==> config.mk <==
export PLATFORM = ihp-sg13g2
export DESIGN_NAME = sar_busca_flat
export DESIGN_NICKNAME = d
export VERILOG_FILES = /design/src/rtl/sar_busca_if.sv /design/src/rtl/sar_busca.sv /design/src/flat_wrapper.sv
export SDC_FILE = /design/constraint.sdc
export NUM_CORES = 1
export LEC_CHECK = 0
export ABC_AREA = 1
export BUFFER_PORTS_ARGS = -buffer_cell sg13g2_buf_2
export CAP_MARGIN = 5
export CORE_AREA = 18 18 81 84
export DETAILED_ROUTE_END_ITERATION = 8
export DIE_AREA = 0 0 99 102
export SLEW_MARGIN = 30
export SYNTH_ARGS = -nofsm -noshare
export SYNTH_HDL_FRONTEND = slang
export SYNTH_SLANG_ARGS = --single-unit
==> constraint.sdc <==
create_clock -name clk -period 1.3 [get_ports clk]
set_input_delay 0.26 -clock clk [delete_from_list [all_inputs] [get_ports clk]]
set_output_delay 0.26 -clock clk [all_outputs]
set_load 0.05 [all_outputs]
==> src/rtl/sar_busca_if.sv <==
// sar_busca_if: handshake and comparator bus between a SAR searcher and its requester/comparator.
//   start  : request a new search
//   cand   : candidate presented to comparator input B
//   gt/lt/eq : comparator verdict of target versus cand
//   result : search result, done : one-cycle result strobe
//   busy   : search in progress, err : sticky illegal-comparator-code flag
interface sar_busca_if #(parameter int LARGURA = 4);
    logic               start;
    logic [LARGURA-1:0] cand;
    logic               gt;
    logic               lt;
    logic               eq;
    logic [LARGURA-1:0] result;
    logic               done;
    logic               busy;
    logic               err;
    modport slave (input start, gt, lt, eq, output cand, result, done, busy, err);
    modport master (output start, gt, lt, eq, input cand, result, done, busy, err);
endinterface

==> src/rtl/sar_busca.sv <==
// sar_busca: successive-approximation search of a target through an external comparator.
//   clk : clock, rst : synchronous active-high reset
//   bus : sar_busca_if slave (start/gt/lt/eq in; cand/result/done/busy/err out)
module sar_busca #(parameter int LARGURA = 4) (
    input logic         clk,
    input logic         rst,
    sar_busca_if.slave  bus
);
    localparam int IW = LARGURA > 1 ? $clog2(LARGURA) : 1;
    typedef enum logic [1:0] {IDLE, TEST, FIM} estado_t;
    estado_t            estado_q;
    logic [IW-1:0]      idx_q;
    logic [LARGURA-1:0] cand_q;
    logic [LARGURA-1:0] result_q;
    logic               done_q;
    logic               busy_q;
    logic               err_q;
    logic               legal;
    assign legal = {bus.gt, bus.lt, bus.eq} inside {3'b100, 3'b010, 3'b001};
    assign bus.cand   = cand_q;
    assign bus.result = result_q;
    assign bus.done   = done_q;
    assign bus.busy   = busy_q;
    assign bus.err    = err_q;
    always_ff @(posedge clk) begin
        if (rst) begin
            estado_q <= IDLE;
            idx_q    <= IW'(LARGURA-1);
            cand_q   <= '0;
            result_q <= '0;
            done_q   <= 1'b0;
            busy_q   <= 1'b0;
            err_q    <= 1'b0;
        end else begin
            case (estado_q)
                IDLE: begin
                    done_q <= 1'b0;
                    busy_q <= 1'b0;
                    cand_q <= '0;
                    if (bus.start) begin
                        estado_q <= TEST;
                        busy_q   <= 1'b1;
                        idx_q    <= IW'(LARGURA-1);
                        cand_q   <= LARGURA'(1) << (LARGURA-1);
                        err_q    <= 1'b0;
                        result_q <= '0;
                    end
                end
                TEST: begin
                    // Every exit from TEST lands in FIM with the strobe already raised,
                    // so done coincides with the FIM cycle.
                    if (!legal || bus.eq || idx_q == '0) begin
                        estado_q <= FIM;
                        busy_q   <= 1'b0;
                        done_q   <= 1'b1;
                        cand_q   <= '0;
                        err_q    <= err_q | !legal;
                        result_q <= !legal ? '0 :
                                    bus.eq ? cand_q :
                                    bus.lt ? (cand_q & ~LARGURA'(1)) : cand_q;
                    end else begin
                        if (bus.lt) cand_q[idx_q] <= 1'b0;
                        cand_q[idx_q - IW'(1)] <= 1'b1;
                        idx_q <= idx_q - IW'(1);
                    end
                end
                FIM: begin
                    estado_q <= IDLE;
                    done_q   <= 1'b0;
                    busy_q   <= 1'b0;
                    cand_q   <= '0;
                    idx_q    <= IW'(LARGURA-1);
                end
                default: estado_q <= IDLE;
            endcase
        end
    end
endmodule
==> src/flat_wrapper.sv <==
// flat-port wrapper written by rule: the top's interface ports become plain ports
module sar_busca_flat 
#(parameter int LARGURA = 4)
  (clk, rst, bus_start, bus_gt, bus_lt, bus_eq, bus_cand, bus_result, bus_done, bus_busy, bus_err);
  sar_busca_if #(.LARGURA(LARGURA)) bus_i ();
  input logic clk;
  input logic rst;
  input wire logic [$bits(bus_i.start)-1:0] bus_start;
  input wire logic [$bits(bus_i.gt)-1:0] bus_gt;
  input wire logic [$bits(bus_i.lt)-1:0] bus_lt;
  input wire logic [$bits(bus_i.eq)-1:0] bus_eq;
  output wire logic [$bits(bus_i.cand)-1:0] bus_cand;
  output wire logic [$bits(bus_i.result)-1:0] bus_result;
  output wire logic [$bits(bus_i.done)-1:0] bus_done;
  output wire logic [$bits(bus_i.busy)-1:0] bus_busy;
  output wire logic [$bits(bus_i.err)-1:0] bus_err;
  assign bus_i.start = bus_start;
  assign bus_i.gt = bus_gt;
  assign bus_i.lt = bus_lt;
  assign bus_i.eq = bus_eq;
  assign bus_cand = bus_i.cand;
  assign bus_result = bus_i.result;
  assign bus_done = bus_i.done;
  assign bus_busy = bus_i.busy;
  assign bus_err = bus_i.err;
  sar_busca #(.LARGURA(LARGURA)) u_core (.clk(clk), .rst(rst), .bus(bus_i));
endmodule
==> ihp-sg13g2_excerpts/config.mk <==
# From ihp-sg13g2/config.mk (excerpt)
# A value set with ?= is a default, which the design's own settings replace.
export DONT_USE_CELLS += \
sg13g2_lgcp_1 \
sg13g2_sighold \
sg13g2_slgcp_1 \
sg13g2_dfrbp_2
export MIN_ROUTING_LAYER    ?= Metal2
export MAX_ROUTING_LAYER    ?= Metal5
==> ihp-sg13g2_excerpts/tech.lef <==
# From ihp-sg13g2/lef/sg13g2_tech.lef (excerpt)
LAYER Metal2
  TYPE ROUTING ;
  DIRECTION VERTICAL ;
  PITCH 0.48 ;
  WIDTH 0.20 ;
END Metal2
LAYER Metal3
  TYPE ROUTING ;
  DIRECTION HORIZONTAL ;
  PITCH 0.42 ;
  WIDTH 0.20 ;
END Metal3
LAYER Metal4
  TYPE ROUTING ;
  DIRECTION VERTICAL ;
  PITCH 0.48 ;
  WIDTH 0.20 ;
END Metal4
LAYER Metal5
  TYPE ROUTING ;
  DIRECTION HORIZONTAL ;
  PITCH 0.42 ;
  WIDTH 0.20 ;
END Metal5
# From ihp-sg13g2/lef/sg13g2_stdcell.lef (excerpt)
SITE CoreSite
  CLASS CORE ;
  SIZE 0.48 BY 3.78 ;
END CoreSite
==> ihp-sg13g2_excerpts/setRC.tcl <==
# From ihp-sg13g2/setRC.tcl (excerpt)
# Resistance in kohm and capacitance in pF, per um of wire. Final timing uses extracted values instead.
set_layer_rc -layer Metal2 -resistance 2.53519E-03 -capacitance 1.69121E-04
set_layer_rc -layer Metal3 -resistance 1.54329E-03 -capacitance 1.82832E-04
set_layer_rc -layer Metal4 -resistance 6.31424E-04 -capacitance 1.66454E-04
set_layer_rc -layer Metal5 -resistance 6.84051E-04 -capacitance 8.57431E-05
set_wire_rc -signal -resistance 2.07259E-03 -capacitance 1.73072E-04
set_wire_rc -clock -resistance 2.48603E-03 -capacitance 1.44812E-04
==> ihp-sg13g2_excerpts/cells.lib <==
/* Parts of the Liberty data used for synthesis and timing (excerpt, values as in the source). It
   holds, for a selection of cell families, the type with the most instances after synthesis of the
   first run. It also covers part of the worst setup path after synthesis of the first run. Some of
   that path's arcs have their delay table, with only the index points near the path's slews and
   loads. Everything else is left out. */
/* ihp-sg13g2/lib/sg13g2_stdcell_typ_1p20V_25C.lib */
library (sg13g2_stdcell_typ_1p20V_25C) {
  delay_model : table_lookup;
  capacitive_load_unit (1,pf);
  leakage_power_unit : "1pW";
  time_unit : "1ns";
  voltage_unit : "1V";
  input_threshold_pct_fall : 50;
  input_threshold_pct_rise : 50;
  nom_temperature : 25;
  nom_voltage : 1.2;
  output_threshold_pct_fall : 50;
  output_threshold_pct_rise : 50;
  slew_lower_threshold_pct_fall : 20;
  slew_lower_threshold_pct_rise : 20;
  slew_upper_threshold_pct_fall : 80;
  slew_upper_threshold_pct_rise : 80;
  operating_conditions (sg13g2_stdcell_typ_1p20V_25C) {
    process : 1;
    temperature : 25;
    voltage : 1.2;
  }
  lu_table_template (TIMING_DELAY_7x7ds1) {
    variable_1 : input_net_transition;
    variable_2 : total_output_net_capacitance;
  }
  cell (sg13g2_a21oi_1) {
    area : 9.072;
    cell_leakage_power : 114.477;
    pin (Y) {
      direction : "output";
      function : "!((A1*A2)+B1)";
    }
    pin (A1) {
      direction : "input";
      capacitance : 0.00301392;
      rise_capacitance : 0.00298592;
      fall_capacitance : 0.00304192;
    }
    pin (A2) {
      direction : "input";
      capacitance : 0.00304949;
      rise_capacitance : 0.00309582;
      fall_capacitance : 0.00300316;
    }
    pin (B1) {
      direction : "input";
      capacitance : 0.00287829;
      rise_capacitance : 0.0029488;
      fall_capacitance : 0.00280779;
    }
  }
  cell (sg13g2_dfrbpq_1) {
    area : 48.9888;
    cell_leakage_power : 510.516;
    pin (Q) {
      direction : "output";
      function : "IQ";
    }
    pin (CLK) {
      direction : "input";
      capacitance : 0.00276968;
      rise_capacitance : 0.00296935;
      fall_capacitance : 0.00253673;
    }
    pin (D) {
      direction : "input";
      capacitance : 0.00141962;
      rise_capacitance : 0.00140953;
      fall_capacitance : 0.00142972;
    }
    pin (RESET_B) {
      direction : "input";
      capacitance : 0.00508666;
      rise_capacitance : 0.00509659;
      fall_capacitance : 0.00507838;
    }
    ff (IQ,IQN) {
      clear : "RESET_B'";
      clocked_on : "CLK";
      next_state : "D";
    }
  }
  cell (sg13g2_inv_1) {
    area : 5.4432;
    cell_leakage_power : 63.0032;
    pin (Y) {
      direction : "output";
      function : "!(A)";
    }
    pin (A) {
      direction : "input";
      capacitance : 0.00286745;
      rise_capacitance : 0.0029192;
      fall_capacitance : 0.00281571;
    }
  }
  cell (sg13g2_nand2_1) {
    area : 7.2576;
    cell_leakage_power : 81.2456;
    pin (Y) {
      direction : "output";
      function : "!(A*B)";
      timing () {
        related_pin : "B";
        timing_sense : negative_unate;
        timing_type : combinational;
        cell_rise (TIMING_DELAY_7x7ds1) {
          index_1 ("0.0186, 0.0966");
          index_2 ("0.001, 0.0234, 0.039");
          values ( \
            "0.0264791, 0.090237, 0.133536", \
            "0.0522366, 0.133473, 0.178013" \
          );
        }
      }
    }
    pin (A) {
      direction : "input";
      capacitance : 0.00288593;
      rise_capacitance : 0.00292764;
      fall_capacitance : 0.00284422;
    }
    pin (B) {
      direction : "input";
      capacitance : 0.00297812;
      rise_capacitance : 0.00309603;
      fall_capacitance : 0.0028602;
    }
  }
  cell (sg13g2_nand2_2) {
    area : 10.8864;
    pin (Y) {
      direction : "output";
      function : "!(A*B)";
      timing () {
        related_pin : "A";
        timing_sense : negative_unate;
        timing_type : combinational;
        cell_fall (TIMING_DELAY_7x7ds1) {
          index_1 ("0.0186, 0.0966, 0.174");
          index_2 ("0.001, 0.0468");
          values ( \
            "0.027759, 0.128487", \
            "0.0486642, 0.169885", \
            "0.0604594, 0.205843" \
          );
        }
      }
    }
    pin (A) {
      direction : "input";
      capacitance : 0.00559162;
      rise_capacitance : 0.00568422;
      fall_capacitance : 0.00549903;
    }
    pin (B) {
      direction : "input";
      capacitance : 0.00571313;
      rise_capacitance : 0.00595231;
      fall_capacitance : 0.00547395;
    }
  }
  cell (sg13g2_nand2b_2) {
    area : 14.5152;
    pin (Y) {
      direction : "output";
      function : "!(!A_N*B)";
      timing () {
        related_pin : "B";
        timing_sense : negative_unate;
        timing_type : combinational;
        cell_rise (TIMING_DELAY_7x7ds1) {
          index_1 ("0.0966, 0.174, 0.3294");
          index_2 ("0.001, 0.0468");
          values ( \
            "0.0386663, 0.129232", \
            "0.0476274, 0.162803", \
            "0.0583071, 0.215122" \
          );
        }
      }
    }
    pin (A_N) {
      direction : "input";
      capacitance : 0.00219968;
      rise_capacitance : 0.00223209;
      fall_capacitance : 0.00216728;
    }
    pin (B) {
      direction : "input";
      capacitance : 0.00561566;
      rise_capacitance : 0.00570838;
      fall_capacitance : 0.00552294;
    }
  }
  cell (sg13g2_nor2_1) {
    area : 7.2576;
    pin (Y) {
      direction : "output";
      function : "!(A+B)";
      timing () {
        related_pin : "B";
        timing_sense : negative_unate;
        timing_type : combinational;
        cell_rise (TIMING_DELAY_7x7ds1) {
          index_1 ("0.0186, 0.0966");
          index_2 ("0.001, 0.0234, 0.039");
          values ( \
            "0.0354437, 0.167884, 0.257977", \
            "0.0583183, 0.203188, 0.293381" \
          );
        }
      }
    }
    pin (A) {
      direction : "input";
      capacitance : 0.00304068;
      rise_capacitance : 0.00301218;
      fall_capacitance : 0.00306918;
    }
    pin (B) {
      direction : "input";
      capacitance : 0.00291906;
      rise_capacitance : 0.00299277;
      fall_capacitance : 0.00284534;
    }
  }
  cell (sg13g2_nor2b_1) {
    area : 9.072;
    pin (Y) {
      direction : "output";
      function : "!(A+!B_N)";
      timing () {
        related_pin : "B_N";
        timing_sense : positive_unate;
        timing_type : combinational;
        cell_fall (TIMING_DELAY_7x7ds1) {
          index_1 ("0.0186, 0.0966");
          index_2 ("0.001, 0.0234");
          values ( \
            "0.0589287, 0.112919", \
            "0.0923238, 0.147495" \
          );
        }
      }
    }
    pin (A) {
      direction : "input";
      capacitance : 0.00292348;
      rise_capacitance : 0.00299738;
      fall_capacitance : 0.00284958;
    }
    pin (B_N) {
      direction : "input";
      capacitance : 0.00226593;
      rise_capacitance : 0.00229613;
      fall_capacitance : 0.00223574;
    }
  }
}
== Cells and area after synthesis of the first run, for the excerpt's cell types ==
{| class="wikitable"
|+ Instances and area
! library cell !! number !! area (µm²)
|-
| nand2_1 || 25 || 181.4
|-
| dfrbpq_1 || 15 || 734.8
|-
| inv_1 || 15 || 81.6
|-
| a21oi_1 || 14 || 127.0
|-
| nor2_1 || 12 || 87.1
|-
| nand2_2 || 3 || 32.7
|-
| nor2b_1 || 3 || 27.2
|-
| nand2b_2 || 1 || 14.5
|-
| types not in the excerpt (9) || 23 || 214.1
|-
| all cells || 111 || 1500.5
|}

== Cell delays on the worst setup path before layout of the first run ==
No wires, ideal clock.

* Path type: input port to flip-flop
* Input arrival: 0.2600 ns

{| class="wikitable"
|+ Arcs
! library cell !! arc !! edges !! slew at the input (ns) !! load capacitance (pF) !! arc delay (ns) !! arrival at the output (ns)
|-
| nand2_1 || B to Y || fall to rise || 0.0000 || 0.0031 || 0.0260 || 0.2860
|-
| nand2b_1 || B to Y || rise to fall || 0.0223 || 0.0028 || 0.0468 || 0.3328
|-
| nor2_1 || B to Y || fall to rise || 0.0321 || 0.0087 || 0.0855 || 0.4184
|-
| nand2_2 || A to Y || rise to fall || 0.0910 || 0.0305 || 0.1243 || 0.5426
|-
| nand2b_2 || B to Y || fall to rise || 0.1082 || 0.0208 || 0.0807 || 0.6233
|-
| nand2b_1 || B to Y || rise to fall || 0.0666 || 0.0022 || 0.0578 || 0.6812
|-
| nor2b_1 || B_N to Y || fall to fall || 0.0335 || 0.0014 || 0.0663 || 0.7475
|}

* Arrival time: 0.7475 ns
* Required time: 1.1824 ns
* Slack: 0.4349 ns

==> results of run 1 <==
==> metrics by stage <==
stage	hold slack (ps)	cells	power (mW)	area (sq um)	util
2_1_floorplan	333.3	125	0.7704	1602	-
3_3_place_gp	288.2	142	0.8085	1755	0.4376
3_5_place_dp	292.5	142	0.8102	1755	0.4376
4_1_cts	213.0	148	0.9899	1805	0.4502
5_1_grt	212.9	148	1.031	1805	0.4502
6_report	223.4	148	0.9834	1805	0.4502
==> layout by cell type, fill, tap and decap left out, types with 2 or more instances in the layout <==
cell / synthesis / layout
sg13g2_a21oi_1: 14 / 14
sg13g2_buf_1: 1 / 2
sg13g2_tiehi: 1 / 15
sg13g2_buf_2: 0 / 21
sg13g2_nand2b_1: 3 / 3
sg13g2_o21ai_1: 6 / 6
sg13g2_nand2_1: 25 / 25
sg13g2_nand2_2: 3 / 3
sg13g2_nor2b_1: 3 / 3
sg13g2_dfrbpq_1: 15 / 15
sg13g2_nor2_1: 12 / 12
sg13g2_inv_1: 15 / 16
sg13g2_nand3_1: 8 / 8
==> cell usage after synthesis (all sizes together) <==
cell type,instances
o21ai,6
dfrbpq,15
tiehi,1
nor2,12
nand2b,4
nand3,8
a22oi,1
nor3,1
nand2,28
a21oi,15
inv,16
buf,1
nor2b,3
==> registers in the layout, summed over array words and instances (netlist names) <==
register           count
u_core.bus.cand        4
u_core.bus.result      4
u_core.estado_q        2
u_core.idx_q           2
u_core.bus.busy        1
u_core.bus.done        1
u_core.bus.err         1
==> power by group through the flow <==
stage	Clock [mW]	Sequential (mW)	Combinational [mW]
global route	0.209	0.664	0.158
detailed placement	0	0.671	0.139
global placement	0	0.671	0.138
finish	0.181	0.663	0.140
floorplan	0	0.698	0.0728
CTS	0.188	0.663	0.139
==> per-layer routing <==
metal | up-vias | track usage
Metal2 | 330 | 0.1053
Metal4 | 0 | 0
Metal3 | 10 | 0.06392
Metal5 | - | 0
Metal1 | 420 | -
==> logic make-up (layout without fill, tap and decap cells) <==
logic type | Yosys count | in the layout | share of synthesized area
flops | 15 | 15 | 0.4897
simple gates | 56 | 56 | 0.3011
buf+inv | 17 | 40 | 0.06651
compound gates | 22 | 22 | 0.1378
other cells | 1 | 15 | 0.004837
==> layout make-up <==
class                      instances  share of cell area
multi-input combinational         78              0.3648
sequential                        15              0.4070
timing repair buffer              18             0.08844
inverter                          16             0.05126
tie                               15             0.06030
clock buffer                       5             0.02513
clock inverter                     1            0.003015
==> worst max-delay path by stage <==
stage	start	to	slack (ps)	cells past startpoint
final	u_core.idx_q[0]	u_core.bus.done	250	7
after global routing	u_core.idx_q[0]	u_core.bus.done	170	7
after CTS	u_core.idx_q[0]	u_core.bus.done	250	7
after detailed placement	bus_lt	u_core.bus.done	200	9
after global placement	bus_lt	u_core.bus.cand[3]	240	9
after floorplan	bus_gt	u_core.bus.result[0]	430	7
==> worst max-delay path: cells and delay by family, from the launching register on <==
family,cells,cell delay [ps]
flops,1,240
simple gates,3,200
compound gates,2,190
buf+inv,2,280
==> load_flow_metrics.sql, run 1 <==
INSERT INTO impl_metrics (metric_group, metric, value, unit) VALUES
('run_status', 'result_of_the_run', 'finished, final reports clean', ''),
('route', 'drt.antenna.violating_nets', '0', ''),
('logic_synthesis', 'post_synth.cell_area_avg', '13.52', 'sq um'),
('clocking', 'post-cts-setup-buffer-count', '0', ''),
('worst_setup_path', 'critical_path.max_stage_delay', '240', 'ps'),
('sta', 'setup_slack_after_layout', '249.4', 'ps'),
('worst_setup_path', 'critical_path_arrival', '1100', 'ps'),
('logic_synthesis', 'synth.distinct_cells', '17', ''),
('route', 'highest_layer', 'Metal4', ''),
('route', 'routed-wl-metal3', '1.044', 'mm'),
('route', 'drt_wl_total', '2.569', 'mm'),
('hold_path', 'worstHoldPathCells', '2', ''),
('floorplan', 'initial_utilization', '0.3742', ''),
('floorplan', 'horizontal_extent_of_the_die', '99', 'um'),
('clocking', 'clk_path_buf_depth', '2', ''),
('worst_setup_path', 'worstPathRequired', '1350', 'ps'),
('logic_synthesis', 'yosysWarnings', '1', ''),
('cells_and_area', 'fill_cells', '269', ''),
('worst_setup_path', 'worstSetupStartpointType', 'flip-flop', ''),
('route', 'post-route-drc-count', '0', ''),
('global_route', 'grt_antenna_before_repair', '0', ''),
('placed_design', 'dp_worst_setup_slack', '202.0', 'ps'),
('logic_synthesis', 'netlist.top_cell.by_area', 'sg13g2_dfrbpq_1', ''),
('floorplan', 'num_io_pins', '17', ''),
('logic_synthesis', 'synth_seq_cells', '15', ''),
('worst_setup_path', 'capture_point_of_the_worst_reg_to_reg_path', 'u_core.bus.done', ''),
('global_route', 'grt_resource_usage_total', '0.04130', ''),
('global_route', 'first_global_vias', '799', ''),
('floorplan', 'taps', '0', ''),
('clocking', 'clk_transition_reported_paths', '50', 'ps'),
('cells_and_area', 'nNetsFinal', '155', ''),
('power_and_ir_drop', 'netSwitchingFraction', '0.2142', ''),
('clocking', 'htreeDepth', '2', ''),
('sta', 'fin_crit_sh', '0.8082', ''),
('power_and_ir_drop', 'pwr-share-seq', '0.674', ''),
('sta', 'fanout_violations', '0', ''),
('worst_setup_path', 'worst_r2r_startpoint', 'u_core.idx_q[0]', ''),
('flow_run', 'max_cap_viol_count', '0', ''),
('route', 'dr.pass1.iters', '4', ''),
('hold_path', 'min_to', 'u_core.estado_q[0]', ''),
('worst_setup_path', 'path_class', 'reg -> reg', ''),
('power_and_ir_drop', 'share_clk_of_total_power', '0.184', ''),
('placed_design', 'finalWeightedCongestion', '0.4723', ''),
('worst_setup_path', 'cp-end-kind', 'flip-flop', ''),
('sta', 'clock_period_minus_final_worst_setup_slack', '1051', 'ps'),
('sta', 'rsz0062_at_grt', 'false', ''),
('logic_synthesis', 'synth.area.top_cells', 'sg13g2_dfrbpq_1 (49%), sg13g2_nand2_1 (12%), sg13g2_a21oi_1 (8.5%)', ''),
('clocking', 'cts_root_buffer', 'sg13g2_buf_2', ''),
('logic_synthesis', 'synth_largest_type_area_fraction', '0.4897', ''),
('sta', 'slew_headroom', '0.9281', ''),
('clocking', 'cts-resized-gates', '0', ''),
('power_and_ir_drop', 'power_report.internal_total', '0.7727', 'mW'),
('sta', 'final_total_negative_setup_slack', '0', 'ps'),
('logic_synthesis', 'sequential_share_of_the_synthesized_area', '0.4897', ''),
('sta', 'finalSetupViolCount', '0', ''),
('clocking', 'cts_hold_repair.buffers', '0', ''),
('cells_and_area', 'drive_gt1_frac', '0.1824', ''),
('route', 'routedLengthmetal2', '1.494', 'mm'),
('route', 'detail_route.vias_per_cell', '5.135', ''),
('sta', 'max_freq', '951.8', 'MHz'),
('power_and_ir_drop', 'power_frac_comb', '0.142', ''),
('route', 'detail_route.wl_per_cell', '17.36', 'um'),
('worst_setup_path', 'ff2ff_path_depth', '7', ''),
('sta', 'maxSlewViolCount', '0', ''),
('cells_and_area', 'syn2layout_area_growth', '20.31', '%'),
('route', 'num_vias', '760', ''),
('floorplan', 'die-height', '102', 'um'),
('route', 'routed_length_on_metal4', '30', 'um'),
('power_and_ir_drop', 'total_leakage_power', '140.4', 'nW'),
('power_and_ir_drop', 'power.density_cell_area', '544.7', 'nW/um^2'),
('clocking', 'cts.sink_count', '15', '');
(Power assumes the default switching activity.)
==> inputs of run 2 (changes only) <==
--- a/config.mk
+++ b/config.mk
@@ -5,7 +5,7 @@
 export SDC_FILE = /design/constraint.sdc
 export NUM_CORES = 1
 export LEC_CHECK = 0
-export ABC_AREA = 1
+export ABC_AREA = 0
 export BUFFER_PORTS_ARGS = -buffer_cell sg13g2_buf_2
 export CAP_MARGIN = 5
 export CORE_AREA = 18 18 81 84
==> constraint.sdc (replaced) <==
create_clock -name clk -period 1 [get_ports clk]
set_input_delay 0.2 -clock clk [delete_from_list [all_inputs] [get_ports clk]]
set_output_delay 0.2 -clock clk [all_outputs]
set_load 0.05 [all_outputs]
==> load_flow_metrics.sql, run 2 <==
INSERT INTO impl_metrics (metric_group, metric, value, unit) VALUES
('run_status', 'result_of_the_run', 'finished, final reports clean', ''),
('clocking', 'clk_transition_reported_paths', '50', 'ps'),
('route', 'detail_route.vias_per_cell', '5.264', ''),
('route', 'detail_route.wl_per_cell', '19.93', 'um'),
('global_route', 'grt_resource_usage_total', '0.04693', ''),
('hold_path', 'timing.hold.worst.class', 'in -> reg', ''),
('worst_setup_path', 'capture_point_of_the_worst_reg_to_reg_path', 'u_core.bus.result[2]', ''),
('cells_and_area', 'nNetsFinal', '155', ''),
('sta', 'fanout_violations', '0', ''),
('power_and_ir_drop', 'total_power', '1.209', 'mW'),
('worst_setup_path', 'reg2reg_setup_slack', '60', 'ps'),
('logic_synthesis', 'synth.area.top_cells', 'sg13g2_dfrbpq_1 (47%), sg13g2_o21ai_1 (6.4%), sg13g2_nand3_1 (3.5%)', ''),
('logic_synthesis', 'synth_most_common_cell', 'sg13g2_dfrbpq_1', ''),
('power_and_ir_drop', 'peakVddDrop', '0.004200', 'V'),
('power_and_ir_drop', 'power.density_cell_area', '619.9', 'nW/um^2'),
('sta', 'setup_slack_after_layout', '58.05', 'ps'),
('logic_synthesis', 'ys_dominant_reg_cell', 'sg13g2_dfrbpq_1', ''),
('logic_synthesis', 'yosysWarnings', '1', ''),
('logic_synthesis', 'netlist.top_cell.by_area', 'sg13g2_dfrbpq_1', ''),
('worst_setup_path', 'path_class', 'reg -> reg', ''),
('cells_and_area', 'layout.cells.most_common', 'sg13g2_buf_2', ''),
('logic_synthesis', 'synth.distinct_cells', '29', ''),
('logic_synthesis', 'combinational_family_with_the_most_area_after_synthesis', 'simple AND/OR/NAND/NOR gates', ''),
('worst_setup_path', 'ff2ff_path_depth', '5', ''),
('route', 'num_vias', '779', ''),
('hold_path', 'min_to', 'u_core.estado_q[0]', ''),
('logic_synthesis', 'yosys.area_share.simple', '0.2646', ''),
('sta', 'clock_period_minus_final_worst_setup_slack', '941.9', 'ps'),
('cells_and_area', 'post_route_utilization', '0.4864', ''),
('logic_synthesis', 'synth_largest_type_area_fraction', '0.4721', ''),
('logic_synthesis', 'sequential_share_of_the_synthesized_area', '0.4721', ''),
('floorplan', 'horizontal_extent_of_the_die', '99', 'um'),
('clocking', 'cts_root_buffer', 'sg13g2_buf_2', ''),
('cells_and_area', 'num_antenna_cells', '0', ''),
('logic_synthesis', 'synth_area', '1557', 'sq um'),
('cells_and_area', 'most-common-layout-cells', 'sg13g2_buf_2 (23), sg13g2_buf_1 (19), sg13g2_tiehi (15)', ''),
('placed_design', 'port_buffers', '16', ''),
('flow_run', 'max_cap_viol_count', '0', ''),
('clocking', 'clk_path_buf_depth', '2', ''),
('hold_path', 'holdCritStartpoint', 'bus_start', ''),
('floorplan', 'initial_utilization', '0.3882', ''),
('sta', 'slew_headroom', '0.9121', ''),
('floorplan', 'taps', '0', ''),
('worst_setup_path', 'maximum_net_fanout_on_the_critical_path', '4', ''),
('logic_synthesis', 'compound_gate_portion_of_the_synthesized_area', '0.1328', ''),
('sta', 'worstMarginPinSlew', '220.5', 'ps'),
('floorplan', 'die-height', '102', 'um'),
('placed_design', 'dp_hpwl', '2.318', 'mm'),
('sta', 'rsz0062_at_grt', 'true', ''),
('logic_synthesis', 'synth_seq_cells', '15', ''),
('worst_setup_path', 'worstSetupStartpointType', 'flip-flop', ''),
('worst_setup_path', 'critical_path_arrival', '990', 'ps'),
('global_route', 'grt_antenna_before_repair', '0', ''),
('global_route', 'grt.overflow.total', '0', ''),
('floorplan', 'rows', '17', ''),
('sta', 'maxSlewViolCount', '0', ''),
('placed_design', 'instance_count_after_placement_with_tap_cells_included', '139', ''),
('global_route', 'grt_max_degree', '9', ''),
('sta', 'max_freq', '1062', 'MHz'),
('floorplan', 'fp.coreArea', '4010', 'sq um'),
('placed_design', 'dp_worst_setup_slack', '-43.79', 'ps'),
('power_and_ir_drop', 'total_leakage_power', '133.7', 'nW'),
('worst_setup_path', 'worst_r2r_startpoint', 'u_core.idx_q[0]', ''),
('cells_and_area', 'drive_gt1_frac', '0.2365', ''),
('route', 'drtIter0Drc', '51', ''),
('global_route', 'grt_first_pass_wirelength', '5.054', 'mm'),
('logic_synthesis', 'post_synth_xor_area_fraction', '0.02797', ''),
('floorplan', 'num_io_pins', '17', ''),
('logic_synthesis', 'multiplexer_fraction_of_the_synthesized_cell_area', '0.02331', ''),
('global_route', 'first_global_vias', '833', ''),
('route', 'post-route-drc-count', '0', ''),
('route', 'drt.antenna.violating_nets', '0', ''),
('logic_synthesis', 'post_synth.cell_area_avg', '16.39', 'sq um'),
('route', 'dr.pass1.iters', '4', ''),
('logic_synthesis', 'syn_inst', '95', ''),
('sta', 'finalSetupViolCount', '0', ''),
('cells_and_area', 'stdcell_count', '148', ''),
('logic_synthesis', 'synth.cells.most_frequent', 'sg13g2_dfrbpq_1 (15), sg13g2_o21ai_1 (11), sg13g2_inv_1 (9), sg13g2_nand2_1 (6), sg13g2_nand3_1 (6)', ''),
('clocking', 'cts_tree', 'done', ''),
('worst_setup_path', 'worstPathRequired', '1050', 'ps'),
('clocking', 'cts_buffers', '5', ''),
('hold_path', 'worstHoldPathCells', '3', ''),
('worst_setup_path', 'cp-end-kind', 'flip-flop', ''),
('cells_and_area', 'syn2layout_area_growth', '25.29', '%'),
('clocking', 'cts.sink_count', '15', ''),
('clocking', 'htreeDepth', '2', ''),
('floorplan', 'floorplan.die_area', '10100', 'sq um'),
('sta', 'hold-worst-slack', '271.3', 'ps'),
('placed_design', 'finalWeightedCongestion', '0.4548', ''),
('route', 'drt_wl_total', '2.949', 'mm'),
('sta', 'final-hold-violation-count', '0', ''),
('sta', 'fin_worst_skew', '9.187', 'ps'),
('sta', 'fin_crit_sh', '0.9419', ''),
('clocking', 'clock_latency_of_the_later_clocked_register_in_the_worst_skew_pair', '190', 'ps');
-- run 2: changes by cell type in the layout (fill, tap and decap cells not counted), moves of 5 or more --
| cell | before | now |
|---|---|---|
| sg13g2_a21oi_1 | 14 | 5 |
| sg13g2_buf_1 | 2 | 19 |
| sg13g2_inv_1 | 16 | 10 |
| sg13g2_nand2_1 | 25 | 5 |
| sg13g2_nor2_1 | 12 | 3 |
| sg13g2_o21ai_1 | 6 | 11 |
-- run 2: stage by stage --
stage                     instance area, sq um  setup TNS, ps
final                                     1950              0
after global routing                      1950         -40.32
after CTS                                 1936              0
after detailed placement                  1869         -187.6
after global placement                    1869         -40.28
after floorplan                           1658              0
-- run 2: timing repair --
action	in CTS	in global routing
setup buffers	2	1
hold buffers	0	0
pin swaps	1	2
setup endpoints to repair	3	11
resized for setup	0	3
-- run 2: worst max path at each step --
stage                     depth (start not counted)                from                    to
after floorplan                                   5              bus_lt    u_core.bus.cand[1]
after detailed placement                          7              bus_lt       u_core.idx_q[0]
final                                             5     u_core.idx_q[0]  u_core.bus.result[2]
after CTS                                         5  u_core.estado_q[0]  u_core.bus.result[2]
after global routing                              5     u_core.idx_q[0]  u_core.bus.result[1]
after global placement                            6              bus_lt  u_core.bus.result[3]
-- run 2: report_power, final --
| group | switching [mW] | internal, mW |
|---|---|---|
| Sequential | 0.0107 | 0.820 |
| Clock | 0.140 | 0.102 |
| Combinational | 0.0850 | 0.0515 |
-- run 2: layer usage --
layer / global-route usage / wire length (um) / vias to the layer above
Metal5: 0 / 0 / -
Metal4: 0 / 8 / 0
Metal3: 0.06652 / 1184 / 4
Metal2: 0.1274 / 1757 / 343
Metal1: - / - / 432
-- run 2: logic make-up (layout without fill, tap and decap cells) --
kind of cell | count (synthesis) | count (layout)
simple gates | 40 | 40
buf+inv | 13 | 52
compound gates | 21 | 21
mux | 2 | 2
xor+xnor | 3 | 3
flops | 15 | 15
other cells | 1 | 15
-- run 2: layout make-up --
cell class | count | area (sq um)
multi-input cells | 66 | 702.2
tie cells | 15 | 108.9
repair buffers | 37 | 301.2
flip-flops and latches | 15 | 738.5
clock inverters | 1 | 5.443
clock buffers | 5 | 45.36
fillers | 258 | 2059
inverters | 9 | 48.99
-- run 2: worst max-delay path: stages, from the launching register on --
cell and delay, ps:
sg13g2_dfrbpq_1 190, sg13g2_o21ai_1 140, sg13g2_nor3_2 80, sg13g2_buf_2 90, sg13g2_or4_2 220, sg13g2_o21ai_1 90
==> inputs of run 3 (changes only) <==
--- a/config.mk
+++ b/config.mk
@@ -9,6 +9,7 @@
 export BUFFER_PORTS_ARGS = -buffer_cell sg13g2_buf_2
 export CAP_MARGIN = 5
 export CORE_AREA = 18 18 81 84
+export CTS_BUF_LIST = sg13g2_buf_8
 export DETAILED_ROUTE_END_ITERATION = 8
 export DIE_AREA = 0 0 99 102
 export SLEW_MARGIN = 30
==> load_flow_metrics.sql, run 3 (same netlist as run 2, synthesis figures left out) <==
INSERT INTO impl_metrics (metric_group, metric, value, unit) VALUES
('placed_design', 'finalWeightedCongestion', '0.4548', ''),
('sta', 'max_freq', '1072', 'MHz'),
('global_route', 'grt.metal4_usage', '0', ''),
('global_route', 'grtUsagemetal2', '0.1269', ''),
('floorplan', 'initial_utilization', '0.3882', ''),
('sta', 'fin_crit_sh', '0.9327', ''),
('flow_run', 'max_cap_viol_count', '0', ''),
('worst_setup_path', 'path_class', 'reg -> reg', ''),
('route', 'detail_route.wl_per_cell', '19.88', 'um'),
('floorplan', 'die-height', '102', 'um'),
('sta', 'maxSlewViolCount', '0', ''),
('floorplan', 'horizontal_extent_of_the_die', '99', 'um'),
('cells_and_area', 'stdcell_count', '148', ''),
('floorplan', 'rows', '17', ''),
('floorplan', 'num_io_pins', '17', ''),
('clocking', 'clk_path_buf_depth', '2', ''),
('worst_setup_path', 'critical_path.max_stage_delay', '220', 'ps'),
('worst_setup_path', 'crit_family', 'simple AND/OR/NAND/NOR gates', ''),
('worst_setup_path', 'maximum_net_fanout_on_the_critical_path', '6', ''),
('clocking', 'cts.sink_count', '15', ''),
('route', 'drt_wl_total', '2.942', 'mm'),
('cells_and_area', 'drive_gt1_frac', '0.2297', ''),
('route', 'routedLengthmetal2', '1.724', 'mm'),
('cells_and_area', 'num_antenna_cells', '0', ''),
('route', 'drtIter0Drc', '60', ''),
('cells_and_area', 'most-common-layout-cells', 'sg13g2_buf_1 (20), sg13g2_buf_2 (17), sg13g2_tiehi (15)', ''),
('worst_setup_path', 'worstSetupStartpointType', 'flip-flop', ''),
('placed_design', 'port_buffers', '16', ''),
('placed_design', 'dp_hpwl', '2.318', 'mm'),
('cells_and_area', 'nNetsFinal', '155', ''),
('worst_setup_path', 'worst_path_most_repeated_cell', 'sg13g2_o21ai_1', ''),
('floorplan', 'floorplan.die_area', '10100', 'sq um'),
('sta', 'clock_period_minus_final_worst_setup_slack', '932.7', 'ps'),
('route', 'drt.antenna.violating_nets', '0', ''),
('sta', 'final-hold-violation-count', '0', ''),
('worst_setup_path', 'critPathBufInv', '1', ''),
('sta', 'fin_worst_skew', '1.237', 'ps'),
('sta', 'fanout_violations', '0', ''),
('floorplan', 'fp.coreArea', '4010', 'sq um'),
('worst_setup_path', 'critical_path_arrival', '940', 'ps'),
('clocking', 'htreeDepth', '2', ''),
('power_and_ir_drop', 'total_leakage_power', '131.8', 'nW'),
('global_route', 'grt.overflow.total', '0', ''),
('clocking', 'cts_buffers', '5', ''),
('cells_and_area', 'syn2layout_area_growth', '29.84', '%'),
('worst_setup_path', 'crit_path_top_delay_cell', 'sg13g2_or4_2', ''),
('global_route', 'grt_first_pass_wirelength', '5.011', 'mm'),
('placed_design', 'instance_count_after_placement_with_tap_cells_included', '139', ''),
('global_route', 'grt_resource_usage_total', '0.04683', ''),
('worst_setup_path', 'worstPathCellList', 'o21ai_1, nor3_2, buf_1, or4_2, o21ai_1', ''),
('clocking', 'cts_tree', 'done', ''),
('clocking', 'cts_hold_repair.buffers', '0', ''),
('sta', 'worstMarginPinSlew', '226.6', 'ps'),
('power_and_ir_drop', 'peakVddDrop', '0.004545', 'V'),
('sta', 'slew_headroom', '0.9096', ''),
('hold_path', 'timing.hold.worst.class', 'reg -> reg', ''),
('global_route', 'grt-busiest-layer', 'Metal2', ''),
('power_and_ir_drop', 'power.density_cell_area', '750.4', 'nW/um^2'),
('global_route', 'first_global_vias', '826', ''),
('placed_design', 'dp_worst_setup_slack', '-43.79', 'ps'),
('global_route', 'use_metal3', '0.06652', ''),
('floorplan', 'taps', '0', ''),
('global_route', 'grt_antenna_before_repair', '0', ''),
('global_route', 'grt_max_degree', '9', ''),
('clocking', 'clk_transition_reported_paths', '20', 'ps'),
('sta', 'finalSetupViolCount', '0', ''),
('route', 'num_vias', '788', ''),
('run_status', 'result_of_the_run', 'finished, final reports clean', ''),
('cells_and_area', 'layout.cells.most_common', 'sg13g2_buf_1', ''),
('route', 'detail_route.vias_per_cell', '5.324', ''),
('route', 'post-route-drc-count', '0', ''),
('sta', 'setup_slack_after_layout', '67.34', 'ps'),
('clocking', 'cts_root_buffer', 'sg13g2_buf_8', ''),
('route', 'routed_length_on_metal4', '39', 'um'),
('route', 'routed-wl-metal3', '1.178', 'mm'),
('worst_setup_path', 'worstPathRequired', '1000', 'ps'),
('route', 'dr.pass1.iters', '4', ''),
('worst_setup_path', 'cp-end-kind', 'flip-flop', ''),
('clocking', 'clock_latency_of_the_later_clocked_register_in_the_worst_skew_pair', '140', 'ps');
[run 3: cell count changes in the layout (fill, tap and decap cells not counted)]
cell / change
sg13g2_buf_1: +1
sg13g2_buf_2: -6
sg13g2_buf_8: +5
[run 3: final cells by class]
type	count	area [sq um]
tie	15	108.9
clock buffer	5	117.9
fill	251	1989
multi-input combinational	66	702.2
clock inverter	1	5.443
sequential	15	738.5
inverter	9	48.99
timing repair buffer	37	299.4
[run 3: worst min-delay path, cell delays in order (launching register included)]
cell	delay (ps)
sg13g2_dfrbpq_1	170
sg13g2_nand2_1	40
sg13g2_o21ai_1	50
[run 3: repair_timing]
item                                    CTS  global route
resized for setup                         0             3
setup buffers                             0             3
endpoints found under the setup margin    0            10
[run 3: per-stage QoR]
stage	setup TNS, ps	power (mW)	area [sq um]	hold WS [ps]	util
2_1_floorplan	0	0.9273	1658	327.4	-
3_3_place_gp	-40.28	0.9695	1869	289.8	0.4661
3_5_place_dp	-187.6	0.9718	1869	298.3	0.4661
4_1_cts	0	1.524	1992	305.1	0.4968
5_1_grt	-25.62	1.579	2021	315.3	0.5041
6_report	0	1.517	2021	304.8	0.5041
[run 3: path summary, 6_finish.rpt]
check,from,end,cells past startpoint,slack (ps)
max,u_core.idx_q[1],u_core.bus.result[2],5,70
min,u_core.bus.busy,u_core.bus.busy,2,300
max reg2reg,u_core.idx_q[1],u_core.bus.result[2],5,70
min reg2reg,u_core.bus.busy,u_core.bus.busy,2,300
[run 3: power by group]
part | total (mW) | switching (mW) | internal, mW
sequential | 0.836 | 0.0107 | 0.825
combinational | 0.136 | 0.0850 | 0.0513
clock | 0.544 | 0.174 | 0.370
total | 1.52 | 0.270 | 1.25
[run 3: layer usage]
layer,part of all wire,vias to the layer above
Metal2,0.59,345
Metal3,0.40,10
Metal1,-,433
Metal5,0,-
Metal4,0.013,0
